$ cat src/rtl/mod_counter_pkg.sv
// mod_counter shared constants.
// Mode and direction encodings used by the counter and its next-value logic.
package mod_counter_pkg;

  localparam bit MODE_WRAP = 1'b0;
  localparam bit MODE_SAT  = 1'b1;

  localparam logic DIR_UP   = 1'b1;
  localparam logic DIR_DOWN = 1'b0;

endpackage

$ cat src/rtl/mod_counter_next.sv
// mod_counter next-value logic.
// Pure combinational: step value, terminal count, bound event, load clamp.
module mod_counter_next
  import mod_counter_pkg::*;
#(
  parameter int          WIDTH    = 8,
  parameter int unsigned MAX_VAL  = 255,
  parameter bit          SATURATE = MODE_WRAP
) (
  input  logic [WIDTH-1:0] cur,
  input  logic             up,
  input  logic             count,
  input  logic [WIDTH-1:0] load_val,
  output logic             tc,
  output logic             bound,
  output logic [WIDTH-1:0] step_val,
  output logic [WIDTH-1:0] load_clamp
);

  localparam logic [WIDTH-1:0] MAXV = WIDTH'(MAX_VAL);

  always_comb begin
    tc       = 1'b0;
    step_val = cur;
    unique case (up)
      DIR_UP: begin
        tc = (cur == MAXV);
        if (!tc)
          step_val = cur + 1'b1;
        else if (SATURATE == MODE_WRAP)
          step_val = '0;
      end
      DIR_DOWN: begin
        tc = (cur == '0);
        if (!tc)
          step_val = cur - 1'b1;
        else if (SATURATE == MODE_WRAP)
          step_val = MAXV;
      end
      default: ;
    endcase
  end

  assign bound = count & tc;

  assign load_clamp = (load_val > MAXV) ? MAXV : load_val;

endmodule

$ cat src/rtl/mod_counter.sv
// mod_counter: up/down modulo counter with wrap/saturate modes.
// Registers and priority muxing only; arithmetic lives in mod_counter_next.
module mod_counter
  import mod_counter_pkg::*;
#(
  parameter int          WIDTH    = 8,
  parameter int unsigned MAX_VAL  = 255,
  parameter bit          SATURATE = MODE_WRAP
) (
  input  logic             clk,
  input  logic             rst,
  input  logic             clr,
  input  logic             load,
  input  logic [WIDTH-1:0] load_val,
  input  logic             count,
  input  logic             up,
  output logic [WIDTH-1:0] counter_out,
  output logic             tc,
  output logic             wrap_pulse,
  output logic             ovf
);

  if (WIDTH < 2 || WIDTH > 32 || MAX_VAL == 0 ||
      64'(MAX_VAL) > ((64'd1 << WIDTH) - 64'd1)) begin : g_param_err
    $error("mod_counter: MAX_VAL/WIDTH combination out of range");
  end

  logic             bound;
  logic [WIDTH-1:0] step_val;
  logic [WIDTH-1:0] load_clamp;

  mod_counter_next #(
    .WIDTH    (WIDTH),
    .MAX_VAL  (MAX_VAL),
    .SATURATE (SATURATE)
  ) u_next (
    .cur        (counter_out),
    .up         (up),
    .count      (count),
    .load_val   (load_val),
    .tc         (tc),
    .bound      (bound),
    .step_val   (step_val),
    .load_clamp (load_clamp)
  );

  always_ff @(posedge clk) begin
    if (!rst) begin
      counter_out <= '0;
      wrap_pulse  <= 1'b0;
      ovf         <= 1'b0;
    end else if (clr) begin
      counter_out <= '0;
      wrap_pulse  <= 1'b0;
      ovf         <= 1'b0;
    end else if (load) begin
      counter_out <= load_clamp;
      wrap_pulse  <= 1'b0;
    end else if (count) begin
      counter_out <= step_val;
      wrap_pulse  <= bound;
      ovf         <= ovf | bound;
    end else begin
      wrap_pulse  <= 1'b0;
    end
  end

endmodule

$ cat config.mk
export PLATFORM = ihp-sg13g2
export DESIGN_NAME = mod_counter
export DESIGN_NICKNAME = d
export VERILOG_FILES = /design/src/rtl/mod_counter_pkg.sv /design/src/rtl/mod_counter_next.sv /design/src/rtl/mod_counter.sv
export SDC_FILE = /design/constraint.sdc
export NUM_CORES = 1
export LEC_CHECK = 0
export ABC_AREA = 1
export BUFFER_PORTS_ARGS = -buffer_cell sg13g2_buf_4
export CAP_MARGIN = 20
export CELL_PAD_IN_SITES_DETAIL_PLACEMENT = 0
export CELL_PAD_IN_SITES_GLOBAL_PLACEMENT = 1
export CORE_AREA = 35 35 98 101
export DETAILED_ROUTE_END_ITERATION = 10
export DIE_AREA = 0 0 133 136
export PLACE_DENSITY_LB_ADDON = 0.15
export SLEW_MARGIN = 30
export SYNTH_ARGS = -nofsm -noshare
export SYNTH_HDL_FRONTEND = slang
export SYNTH_SLANG_ARGS = --single-unit
$ cat constraint.sdc
create_clock -name clk -period 1.2 [get_ports clk]
set_input_delay 0.24 -clock clk [delete_from_list [all_inputs] [get_ports clk]]
set_output_delay 0.24 -clock clk [all_outputs]
set_load 0.02 [all_outputs]
# == After elaboration in Yosys (flattened, before gate mapping) ==
# Cells that the tools add are included.
# word_totals
regBits,10
inputBits,14
elab_cells,23
# classes
n_addsub,2
n_eq_ne,1
mux,6
bitwise,6
n_reduce_logical,5
# ops
cell,n
2-to-1 mux 8 bit,4
case mux 8 bit (2 select lines),1
adder 8 x 1 -> 8 bit (second input constant),1
== test 8 bit (second input constant),1
logical NOT 8 bit,1
subtractor 8 x 1 -> 8 bit (second input constant),1
inverter 1 bit,4
OR reduction 4 bit,1
case mux 1 bit (2 select lines),1
AND reduction 2 bit,1
nonzero test 2 bit,1
OR reduction 2 bit,1
AND 1 bit,1
OR 1 bit,1

# == Longest topological paths before layout ==
# Gate-level depths: netlist of run 1.
# logic_depth
depth_word,5
ltp_mapped,8
depth_no_buf,8

# == Hierarchy ==
# From an unflattened synthesis of run 1, not the netlist that was laid out.
# hier_totals
hier_cells,123
hier_area_um2,1467.8
# modules_own_cells
mod,instances,cells_each,area_each_um2
mod_counter,1,70,1001.5
mod_counter_next,1,53,466.3

# == Least setup slack after synthesis of run 1 ==
# No wires, ideal clock.
# synth_timing
path_kind,register -> register
start,reg counter_out[2]
end,reg ovf
arrival_ns,0.919
required_time_ns,1.083
slack_ns,0.164
path_stages_with_launch,9
path_buffers,0
synth_period_minus_slack_ns,1.036
path_cell_list,dfrbpq_1 nand2_1 nor2b_1 nand2_2 nand2_2 nand2_2 nor2b_2 nor2b_2 a21o_1
# synth_via
elab_chain_cells,4
elab_cells_between_ends,5
# synth_rtl
element,line_no,source
start: declaration,mod_counter.sv:17,"output logic [WIDTH-1:0] counter_out,"
start signal: assignment,mod_counter.sv:57,counter_out <= load_clamp;
start signal: assignment,mod_counter.sv:60,counter_out <= step_val;
== test 8 bit / logical NOT 8 bit (equally long branches),"mod_counter_next.sv:27, mod_counter_next.sv:34",
case mux 1 bit (2 select lines) *,mod_counter_next.sv:25,unique case (up)
named net tc,mod_counter.sv:18,"output logic tc,"
AND 1 bit *,mod_counter_next.sv:44,assign bound = count & tc;
OR 1 bit *,mod_counter.sv:62,ovf <= ovf | bound;
end signal: assignment,mod_counter.sv:62,
end: declaration,mod_counter.sv:20,output logic ovf
# The timed path passes the listed nets; every way through them passes the cells marked *.
# A chain may end at the register's enable or synchronous reset.

# == Final worst setup path of run 1 ==
# layout_timing
start,reg counter_out[0]
end,out tc
# layout_via
elab_chain_cells,2
elab_cells_between_ends,3
# layout_rtl
element,line_no
== test 8 bit / logical NOT 8 bit (equally long branches),"mod_counter_next.sv:27, mod_counter_next.sv:34"
case mux 1 bit (2 select lines) *,mod_counter_next.sv:25
end: declaration,mod_counter.sv:18
# Every way passes the cells marked *; elsewhere a longest branch is shown, timed or not.

==> results of run 1 <==
routing by layer:
| metal | track usage | vias up |
|---|---|---|
| Metal5 | 0 | - |
| Metal4 | 0 | 0 |
| Metal3 | 0.0410 | 4 |
| Metal2 | 0.0565 | 274 |
| Metal1 | - | 364 |
stage by stage:
| stage | setup slack (ps) | area, µm² | std cells | setup TNS (ps) | total power, mW |
|---|---|---|---|---|---|
| 2_1_floorplan | 164 | 1230 | 86 | 0 | 0.545 |
| 3_3_place_gp | 144 | 1610 | 115 | 0 | 0.603 |
| 3_5_place_dp | 126 | 1610 | 115 | 0 | 0.603 |
| 4_1_cts | 9.31 | 1660 | 120 | 0 | 0.732 |
| 5_1_grt | -80.6 | 1710 | 126 | -80.6 | 0.763 |
| 6_report | 23.0 | 1710 | 126 | 0 | 0.728 |
worst max-delay path, cell delays in order, from the launching register on:
cell and delay, ps:
dfrbpq_2 230, nand2_2 70, nor2_2 100, nand2_2 60, nand2_2 60, nand2_2 60, nor2b_2 80, buf_8 90
cells by family (layout without fill, tap and decap cells):
kind of cell / count (synthesis) / after routing / share of synthesized area
DFF: 10 / 10 / 0.420
AOI/OAI and AO/OA: 19 / 19 / 0.163
other: 1 / 10 / 0.00622
xor gates and xnor gates: 8 / 8 / 0.0996
buffers and inverters: 4 / 44 / 0.0311
and+or+nand+nor: 35 / 35 / 0.280
what timing repair did:
action,CTS,global route
gates resized for setup,3,1
endpoints found under the setup margin,1,1
pin swaps,0,1
setup buffers,2,6
final cells by class:
type / count / share of cell area
clock buffer: 3 / 0.0159
timing repair buffer: 38 / 0.269
inverter: 3 / 0.0127
tie: 10 / 0.0425
sequential: 10 / 0.290
multi-input combinational: 62 / 0.370
cells in the final DEF, fill, tap and decap left out:
master	Yosys	final
xnor2_1	6	6
o21ai_1	2	2
nor2_2	1	1
xor2_1	2	2
nor2_1	2	2
nand3_1	4	4
buf_8	0	1
buf_4	1	23
tiehi	1	10
dfrbpq_2	0	3
nand2b_1	2	2
nand3b_1	2	2
a21o_1	1	1
nor2b_2	2	2
nor2b_1	3	3
nand2_1	11	11
nand2_2	4	4
inv_1	2	2
nor3_2	1	1
inv_4	1	1
nor3_1	2	2
buf_1	0	14
a21oi_1	8	8
a22oi_1	8	8
buf_2	0	3
dfrbpq_1	10	7
nand4_1	1	1
synthesized netlist by cell type:
cell | n | share of area
tiehi | 1 | 0.0062
xor2_1 | 2 | 0.025
a21o_1 | 1 | 0.011
buf_4 | 1 | 0.012
nand3_1 | 4 | 0.031
nor2_1 | 2 | 0.012
a21oi_1 | 8 | 0.062
nor3_2 | 1 | 0.014
nor2b_2 | 2 | 0.022
nand2_1 | 11 | 0.068
inv_4 | 1 | 0.0093
nor2b_1 | 3 | 0.023
xnor2_1 | 6 | 0.075
nor2_2 | 1 | 0.0093
nand3b_1 | 2 | 0.022
dfrbpq_1 | 10 | 0.42
nor3_1 | 2 | 0.016
nand4_1 | 1 | 0.0093
a22oi_1 | 8 | 0.074
nand2_2 | 4 | 0.037
inv_1 | 2 | 0.0093
o21ai_1 | 2 | 0.016
nand2b_1 | 2 | 0.016
flip-flops by register name, indices dropped and copies added, names as in the netlist:
signal / flops
counter_out: 8
ovf: 1
wrap_pulse: 1
worst paths after layout:
path | startpoint | to | slack, ps | cells past startpoint
max reg2reg | counter_out[0] | ovf | 160 | 9
min reg2reg | ovf | ovf | 320 | 1
min | clr | wrap_pulse | 290 | 4
max | counter_out[0] | tc | 20 | 7
power by group through the flow:
stage	logic, mW	clock network (mW)	registers, mW
2_1_floorplan	0.0614	0	0.484
3_3_place_gp	0.124	0	0.479
3_5_place_dp	0.123	0	0.479
4_1_cts	0.126	0.135	0.471
5_1_grt	0.143	0.148	0.471
6_report	0.130	0.127	0.472
==> qor.txt, run 1 <==
Worst VDD drop - 2850 µV
Max-slew headroom at the worst pin - 0.930
Switching part of the total power - 0.202
#FFs+latches synth - 10
Timing-limited maximum frequency - 850 MHz
Design internal power - 0.581 mW
Share of power burned in registers - 0.648
Chip height - 136 µm
Max Cap Viol - 0
Status - complete, no violations
Synth warnings - 1
Final Wtd Congestion - 0.484
IO Pins - 25
Wire length of the first global-routing pass - 4570 µm
1st-iter DRT viols - 33
Detail-routed net length per standard cell - 25.0 µm
Critical path capture point type - output pin
Worst-path fanout max - 6
Highest metal used - Metal4
Number of clock buffers inserted by TritonCTS - 3
TritonCTS clock tree - done
Max-fanout violation count - 0
Clock Sink Count - 10
Area used by sequential logic in the layout - 495 µm²
Number of unique standard cell types used by synthesis - 23
Required @ worst endpoint - 960 ps
Metal4 wire len - 13 µm
Endpoints failing hold - 0
Via count of the first global-routing pass - 672
Post-Syn Instances - 77
Worst EP arrival - 940 ps
Count of final max-slew check failures - 0
Worst hold-check path type - input pin to flop
Fraction of layout cells with a size suffix above 1 - 0.310
HPWL Detailed - 2540 µm
Share of the clock period used by the worst path - 0.981
Tapcell count - 0
Antenna violations before repair - 0
Layout Skew - 2.62 ps
Share of the core filled with cells in the final layout - 0.449
Effective utilization at floorplan - 0.307
Via-to-Cell Ratio - 5.10
Average cell area after synthesis - 15.2 µm²
Worst setup path class - flop to output pin
Clk pwr share - 0.174
Leakage power total - 141 nW
Kind of launch point of the worst setup path - flop
Area of the mapped netlist - 1170 µm²
Hold buffer count at CTS - 0
RSZ-0062 raised after global routing - true
Total Nets Final - 142
Core area - 3800 µm²
Grt total ovfl - 0
Routed Metal3 length - 1440 µm
Fin Hold WS - 292 ps
Remaining antenna violation count - 0
Logic gate share of total power - 0.179
Total Routing Usage GR - 0.0240
Area of the die - 18100 µm²
Filler cell count in the final layout - 234
Diodes inserted - 0
H-tree levels - 1
Multi-input gate area - 633 µm²
Final Setup Violations - 0
First-pass iteration count of the detailed router - 4
Switching Power - 0.147 mW
Maximum buffer depth of the clock tree - 2
Worst-path clk slew - 60 ps
CTS Root Buffer Type - buf_2
Total via count after detailed routing - 642
Maximum number of pins on one net before global-route repair - 9
Final critical delay including setup and external delays - 1180 ps
Clock latency of the later-clocked register in the worst-skew pair - 170 ps
Routed Wire Length - 3140 µm
Standard-cell row count - 16
Share of synthesized area occupied by flip-flops and latches - 0.420
Transition time at the pin with the least slew margin - 176 ps
Port bufs - 24
Synth-to-layout area growth - 46.5%
WL Metal2 - 1690 µm
Power per standard cell area - 426 nW/µm²
Total DRC errors in the routed layout - 0
Horizontal extent of the die - 133 µm
Note: power is estimated with default switching activity, not from simulation.
==> run 2: changes to the inputs <==
CORE_AREA = 17 17 80 83   (was 35 35 98 101)
DIE_AREA = 0 0 97 100   (was 0 0 133 136)
==> run 2 against run 1 <==
  * Register-to-register slack gained 20 ps
  * Final cell count is the same
  * Worst setup slack gained 42 ps
  * Routed wire length shrank 19%
  * Die area shrank 46%
  * Critical path type unchanged
  * Highest routed layer unchanged
==> qor.txt, run 2 (same netlist as run 1, synthesis figures left out) <==
Total via count after detailed routing - 628
Most flop-heavy register - counter_out
H-tree levels - 1
Most frequent standard cell in the layout excluding fill and tap cells - buf_4
Wire length of the first global-routing pass - 3880 µm
HPWL Detailed - 1960 µm
Endpoints failing hold - 0
Share of power burned in registers - 0.647
Area of all placed cells without fillers - 1710 µm²
Aggregate negative setup slack - 0 ps
Worst setup path class - flop to output pin
Flip-flop count of the largest register, all copies and words added - 8
Effective utilization at floorplan - 0.309
Post-placement cell count - 113
Layout Skew - 11.0 ps
Grt total ovfl - 0
Synth-to-layout area growth - 47.0%
Max-slew headroom at the worst pin - 0.916
Design internal power - 0.583 mW
Kind of launch point of the worst setup path - flop
Clock Sink Count - 10
Horizontal extent of the die - 97 µm
Slowest CP cell - dfrbpq_2
Critical path capture point type - output pin
1st-iter DRT viols - 29
Switching part of the total power - 0.201
Total Routing Usage GR - 0.0392
Commonest non-fill, non-tap cells in the layout - buf_4, buf_1, nand2_1, tiehi
Max-fanout violation count - 0
Largest regs - counter_out (8), ovf (1), wrap_pulse (1)
First-pass iteration count of the detailed router - 3
Share of the clock period used by the worst path - 0.946
Worst EP arrival - 890 ps
Required @ worst endpoint - 960 ps
Power per standard cell area - 426 nW/µm²
Final critical delay including setup and external delays - 1130 ps
Status - complete, no violations
Share of the core filled with cells in the final layout - 0.454
Count of final max-slew check failures - 0
Tapcell count - 0
Total Nets Final - 142
Timing-limited maximum frequency - 881 MHz
Area used by sequential logic in the layout - 499 µm²
Clk pwr share - 0.174
Clock latency of the later-clocked register in the worst-skew pair - 170 ps
Max Cap Viol - 0
Maximum buffer depth of the clock tree - 2
Peak per-stage delay on the critical path - 230 ps
Filler cell count in the final layout - 251
Diodes inserted - 0
Via count of the first global-routing pass - 613
Tot Pwr - 0.730 mW
Number of clock buffers inserted by TritonCTS - 3
Area post-placement - 1600 µm²
Via-to-Cell Ratio - 4.98
Final Setup Violations - 0
Worst VDD drop - 2880 µV
Port bufs - 24
Routed Wire Length - 2560 µm
Total DRC errors in the routed layout - 0
Standard-cell row count - 16
Antenna violations before repair - 0
Final Instance Count excl. Fillers - 126
RSZ-0062 raised after global routing - true
Worst hold-check path type - input pin to flop
Chip height - 100 µm
IO Pins - 25
Final Wtd Congestion - 0.478
CTS Root Buffer Type - buf_2
Top cell by count, worst path - nand2_2
Detail-routed net length per standard cell - 20.3 µm
Worst-path fanout max - 5
Remaining antenna violation count - 0
Logic gate share of total power - 0.178
Crit path cell chain - nand2_2 > nor2_2 > nand2_2 > nand2_2 > nand2_2 > nor2b_2 > buf_8
Fraction of layout cells with a size suffix above 1 - 0.333
Core area - 3770 µm²
TritonCTS clock tree - done
Leakage power total - 135 nW
Switching Power - 0.147 mW
Multi-input gate area - 633 µm²
Worst-path clk slew - 70 ps
Maximum number of pins on one net before global-route repair - 9
Transition time at the pin with the least slew margin - 210 ps
Area of the die - 9700 µm²
-- run 2: timing repair --
| item | CTS | global route |
|---|---|---|
| endpoints found under the setup margin | 1 | 1 |
| gates resized for setup | 3 | 3 |
| hold buffers | 0 | 0 |
| pin swaps | 0 | 3 |
| setup buffers | 0 | 10 |
-- run 2: power groups by stage --
stage / Combinational, mW / Clock, mW / Sequential, mW
6_report: 0.130 / 0.127 / 0.473
5_1_grt: 0.143 / 0.146 / 0.472
4_1_cts: 0.121 / 0.130 / 0.472
3_5_place_dp: 0.120 / 0 / 0.479
3_3_place_gp: 0.120 / 0 / 0.479
2_1_floorplan: 0.0614 / 0 / 0.484
-- run 2: stage by stage --
step,hold WS (ps),setup slack (ps)
global route,281,-23.6
detailed placement,306,125
finish,289,65.2
floorplan,352,164
global placement,306,153
CTS,288,7.75
-- run 2: critical path: cells and delay by family, from the launching register on --
| kind | cells | cell delay (ps) |
|---|---|---|
| buffers and inverters | 1 | 90 |
| DFF | 1 | 230 |
| and+or+nand+nor | 6 | 410 |
-- run 2: path summary, 6_finish.rpt --
| path | from | to | slack (ps) | depth (start not counted) |
|---|---|---|---|---|
| max | counter_out[0] | tc | 70 | 7 |
| min | load_val[6] | counter_out[6] | 290 | 3 |
| max reg2reg | counter_out[0] | counter_out[4] | 180 | 8 |
| min reg2reg | ovf | ovf | 320 | 1 |
-- run 2: cell type report --
cell class                 instances  share of cell area
clock buffer                       3              0.0159
sequential                        10               0.291
multi-input combinational         62               0.369
timing repair buffer              38               0.269
tie                               10              0.0423
inverter                           3              0.0127
-- run 2: metal layers --
layer | GRT usage | wire [µm] | vias to the layer above
Metal1 | - | - | 363
Metal2 | 0.103 | 1400 | 263
Metal3 | 0.0604 | 1150 | 2
Metal4 | 0 | 5 | 0
Metal5 | 0 | 0 | -
==> run 3: changes to the inputs <==
CORE_AREA = 18 18 81 84   (was 17 17 80 83)
DIE_AREA = 0 0 99 102   (was 0 0 97 100)
SYNTH_HIERARCHICAL = 1   (was not set)
==> run 3 against run 2 <==
  * The flow now finishes with violations (negative setup slack)
  * Global-route usage up 0.68 points
  * Non-clock buffer count up 6
  * Clock skew is 8.9 ps lower
  * Final area rose by 16%
  * Sequential share of layout area fell by 3.9 points
  * Synthesized area up 26%
  * Via count rose by 26%
  * Register-to-register slack lost 170 ps
  * Fmax shrank 6.0%
  * Critical path type unchanged
==> qor.txt, run 3 <==
H-tree levels - 1
Most flop-heavy register - counter_out
Clock Sink Count - 10
Worst slack at placement - 84.9 ps
Timing-limited maximum frequency - 828 MHz
Metal4 wire len - 0 µm
Fin Hold WS - 283 ps
HPWL Detailed - 2380 µm
Total Routing Usage GR - 0.0460
Total DRC errors in the routed layout - 0
Slowest CP cell - dfrbpq_2
Core area - 4010 µm²
Max Cap Viol - 0
Horizontal extent of the die - 99 µm
Chip height - 102 µm
Power per standard cell area - 385 nW/µm²
Max-slew headroom at the worst pin - 0.923
TritonCTS clock tree - done
Synth top area share - 0.334
Clock latency of the later-clocked register in the worst-skew pair - 160 ps
IO Pins - 25
Standard-cell row count - 17
Hold path endpoint - ovf
Transition time at the pin with the least slew margin - 192 ps
Worst hold-check path type - input pin to flop
Worst setup path class - flop to output pin
Grt total ovfl - 0
Average cell area after synthesis - 11.9 µm²
First-pass iteration count of the detailed router - 4
#FFs+latches synth - 10
Maximum number of pins on one net before global-route repair - 9
Startpoint of the lowest-slack hold path - rst
Top cells by count, synth - nand2_1, inv_1, nor2b_1
Worst-path clk slew - 60 ps
Worst-case setup margin in the final layout - -7.17 ps
Number of cells on the worst hold path - 3
Commonest non-fill, non-tap cells in the layout - nand2_1, buf_4, buf_1, inv_1, nor2b_1
Startpoint of the most critical register-to-register path - counter_out[1]
Routed Metal3 length - 1260 µm
Largest regs - counter_out (8), ovf (1), wrap_pulse (1)
Number of unique standard cell types used by synthesis - 20
Share of the clock period used by the worst path - 1.01
RSZ-0062 raised after global routing - true
Fraction of layout cells with a size suffix above 1 - 0.288
Detail-routed net length per standard cell - 18.1 µm
Maximum buffer depth of the clock tree - 2
Violated checks - negative setup slack
Number of clock buffers inserted by TritonCTS - 3
Port bufs - 24
Crit path cell chain - nor3_2 > nand3_1 > buf_1 > nand2_2 > nand2_2 > nor2_2 > buf_8
Aggregate negative setup slack - -7.17 ps
Hold buffer count at CTS - 0
Share of synthesized area occupied by flip-flops and latches - 0.334
Wire length of the first global-routing pass - 5070 µm
Flip-flop count of the largest register, all copies and words added - 8
Most frequently used flop master after synthesis - dfrbpq_1
Bufs and invs on worst path - 2
Worst EP arrival - 970 ps
Effective utilization at floorplan - 0.366
Top cell by count, worst path - nand2_2
Diodes inserted - 0
Max-fanout violation count - 0
Most frequent standard cell in the layout excluding fill and tap cells - nand2_1
Final Wtd Congestion - 0.491
Top cells by area, synth - dfrbpq_1, nand2_1, nor2b_1
Post-Syn Instances - 123
Kind of launch point of the worst setup path - flop
Total Nets Final - 186
Count of final max-slew check failures - 0
Antenna violations before repair - 0
Routed Wire Length - 3090 µm
Via-to-Cell Ratio - 4.65
Critical path capture point type - output pin
Area of the die - 10100 µm²
1st-iter DRT viols - 38
CTS Root Buffer Type - buf_2
Required @ worst endpoint - 960 ps
WL Metal2 - 1830 µm
Worst-path fanout max - 4
Worst VDD drop - 4130 µV
Layout Skew - 2.10 ps
Setup slack of the worst register-to-register path - 10 ps
Status - complete, but fails checks
RR Endpoint - counter_out[6]
Filler cell count in the final layout - 254
Remaining antenna violation count - 0
Number of cells traversed by the worst register-to-register path - 13
Endpoints failing hold - 0
Synth warnings - 4
Leakage power total - 136 nW
Via count of the first global-routing pass - 837
Final critical delay including setup and external delays - 1210 ps
Synth-to-layout area growth - 35.6%
Total via count after detailed routing - 791
Area of the mapped netlist - 1470 µm²
Post-synth top area cell - dfrbpq_1
Final Setup Violations - 1
Gate family responsible for the most delay along the worst path - simple AND/OR/NAND/NOR gates
Peak per-stage delay on the critical path - 220 ps
Tapcell count - 0
Count leader, synth - nand2_1
## run 3: worst max path at each step
stage / from / endpoint / depth (start not counted)
3_5_place_dp: up / counter_out[3] / 9
2_1_floorplan: counter_out[0] / tc / 6
5_1_grt: counter_out[0] / tc / 8
6_report: counter_out[1] / tc / 7
3_3_place_gp: up / tc / 7
4_1_cts: counter_out[1] / counter_out[6] / 13
## run 3: cells by family after synthesis
| logic type | Yosys count | synth area share |
|---|---|---|
| and+or+nand+nor | 78 | 0.451 |
| xor gates and xnor gates | 5 | 0.0494 |
| AOI/OAI and AO/OA | 6 | 0.0383 |
| DFF | 10 | 0.334 |
| buffers and inverters | 23 | 0.122 |
| other | 1 | 0.00494 |
## run 3: metal layers
| layer | vias to the layer above | track usage | share of wire |
|---|---|---|---|
| Metal1 | 459 | - | - |
| Metal4 | 0 | 0 | 0 |
| Metal2 | 332 | 0.121 | 0.59 |
| Metal5 | - | 0 | 0 |
| Metal3 | 0 | 0.0684 | 0.41 |
## run 3: final cells by class
| class | instances | area (µm²) | area share |
|---|---|---|---|
| timing repair buffer | 44 | 504 | 0.253 |
| clock buffer | 3 | 27.2 | 0.0137 |
| multi-input combinational | 89 | 809 | 0.407 |
| tie | 10 | 72.6 | 0.0365 |
| sequential | 10 | 501 | 0.252 |
| inverter | 14 | 76.2 | 0.0383 |
## run 3: what timing repair did
item	4_1_cts	5_1_grt
hold endpoints to repair	0	0
gates resized for setup	6	7
setup buffers	13	3
pin swaps	3	5
setup endpoints to repair	1	3
## run 3: worst register-to-register path, stage by stage (launching register included)
cell and delay [ps]:
dfrbpq_2 230, nand2_2 70, nor2b_2 60, nand3_1 110
buf_1 90, buf_1 60, buf_1 60, buf_2 70
nand2_2 30, xnor2_1 80, nand3_1 90, nand2_1 50
nor2b_1 30, nor2_1 40
## run 3: where the power goes
part / internal, mW / total, mW / switching [mW]
Combinational: 0.0869 / 0.168 / 0.0813
Sequential: 0.464 / 0.473 / 0.00901
Clock: 0.0500 / 0.125 / 0.0753
Total: 0.601 / 0.766 / 0.166
## run 3: metrics by stage
stage	instance area [µm²]	util	std cells	power (mW)
2_1_floorplan	1530	-	132	0.575
3_3_place_gp	1810	0.452	152	0.626
3_5_place_dp	1810	0.452	152	0.627
4_1_cts	1950	0.486	168	0.768
5_1_grt	1990	0.496	170	0.810
6_report	1990	0.496	170	0.766
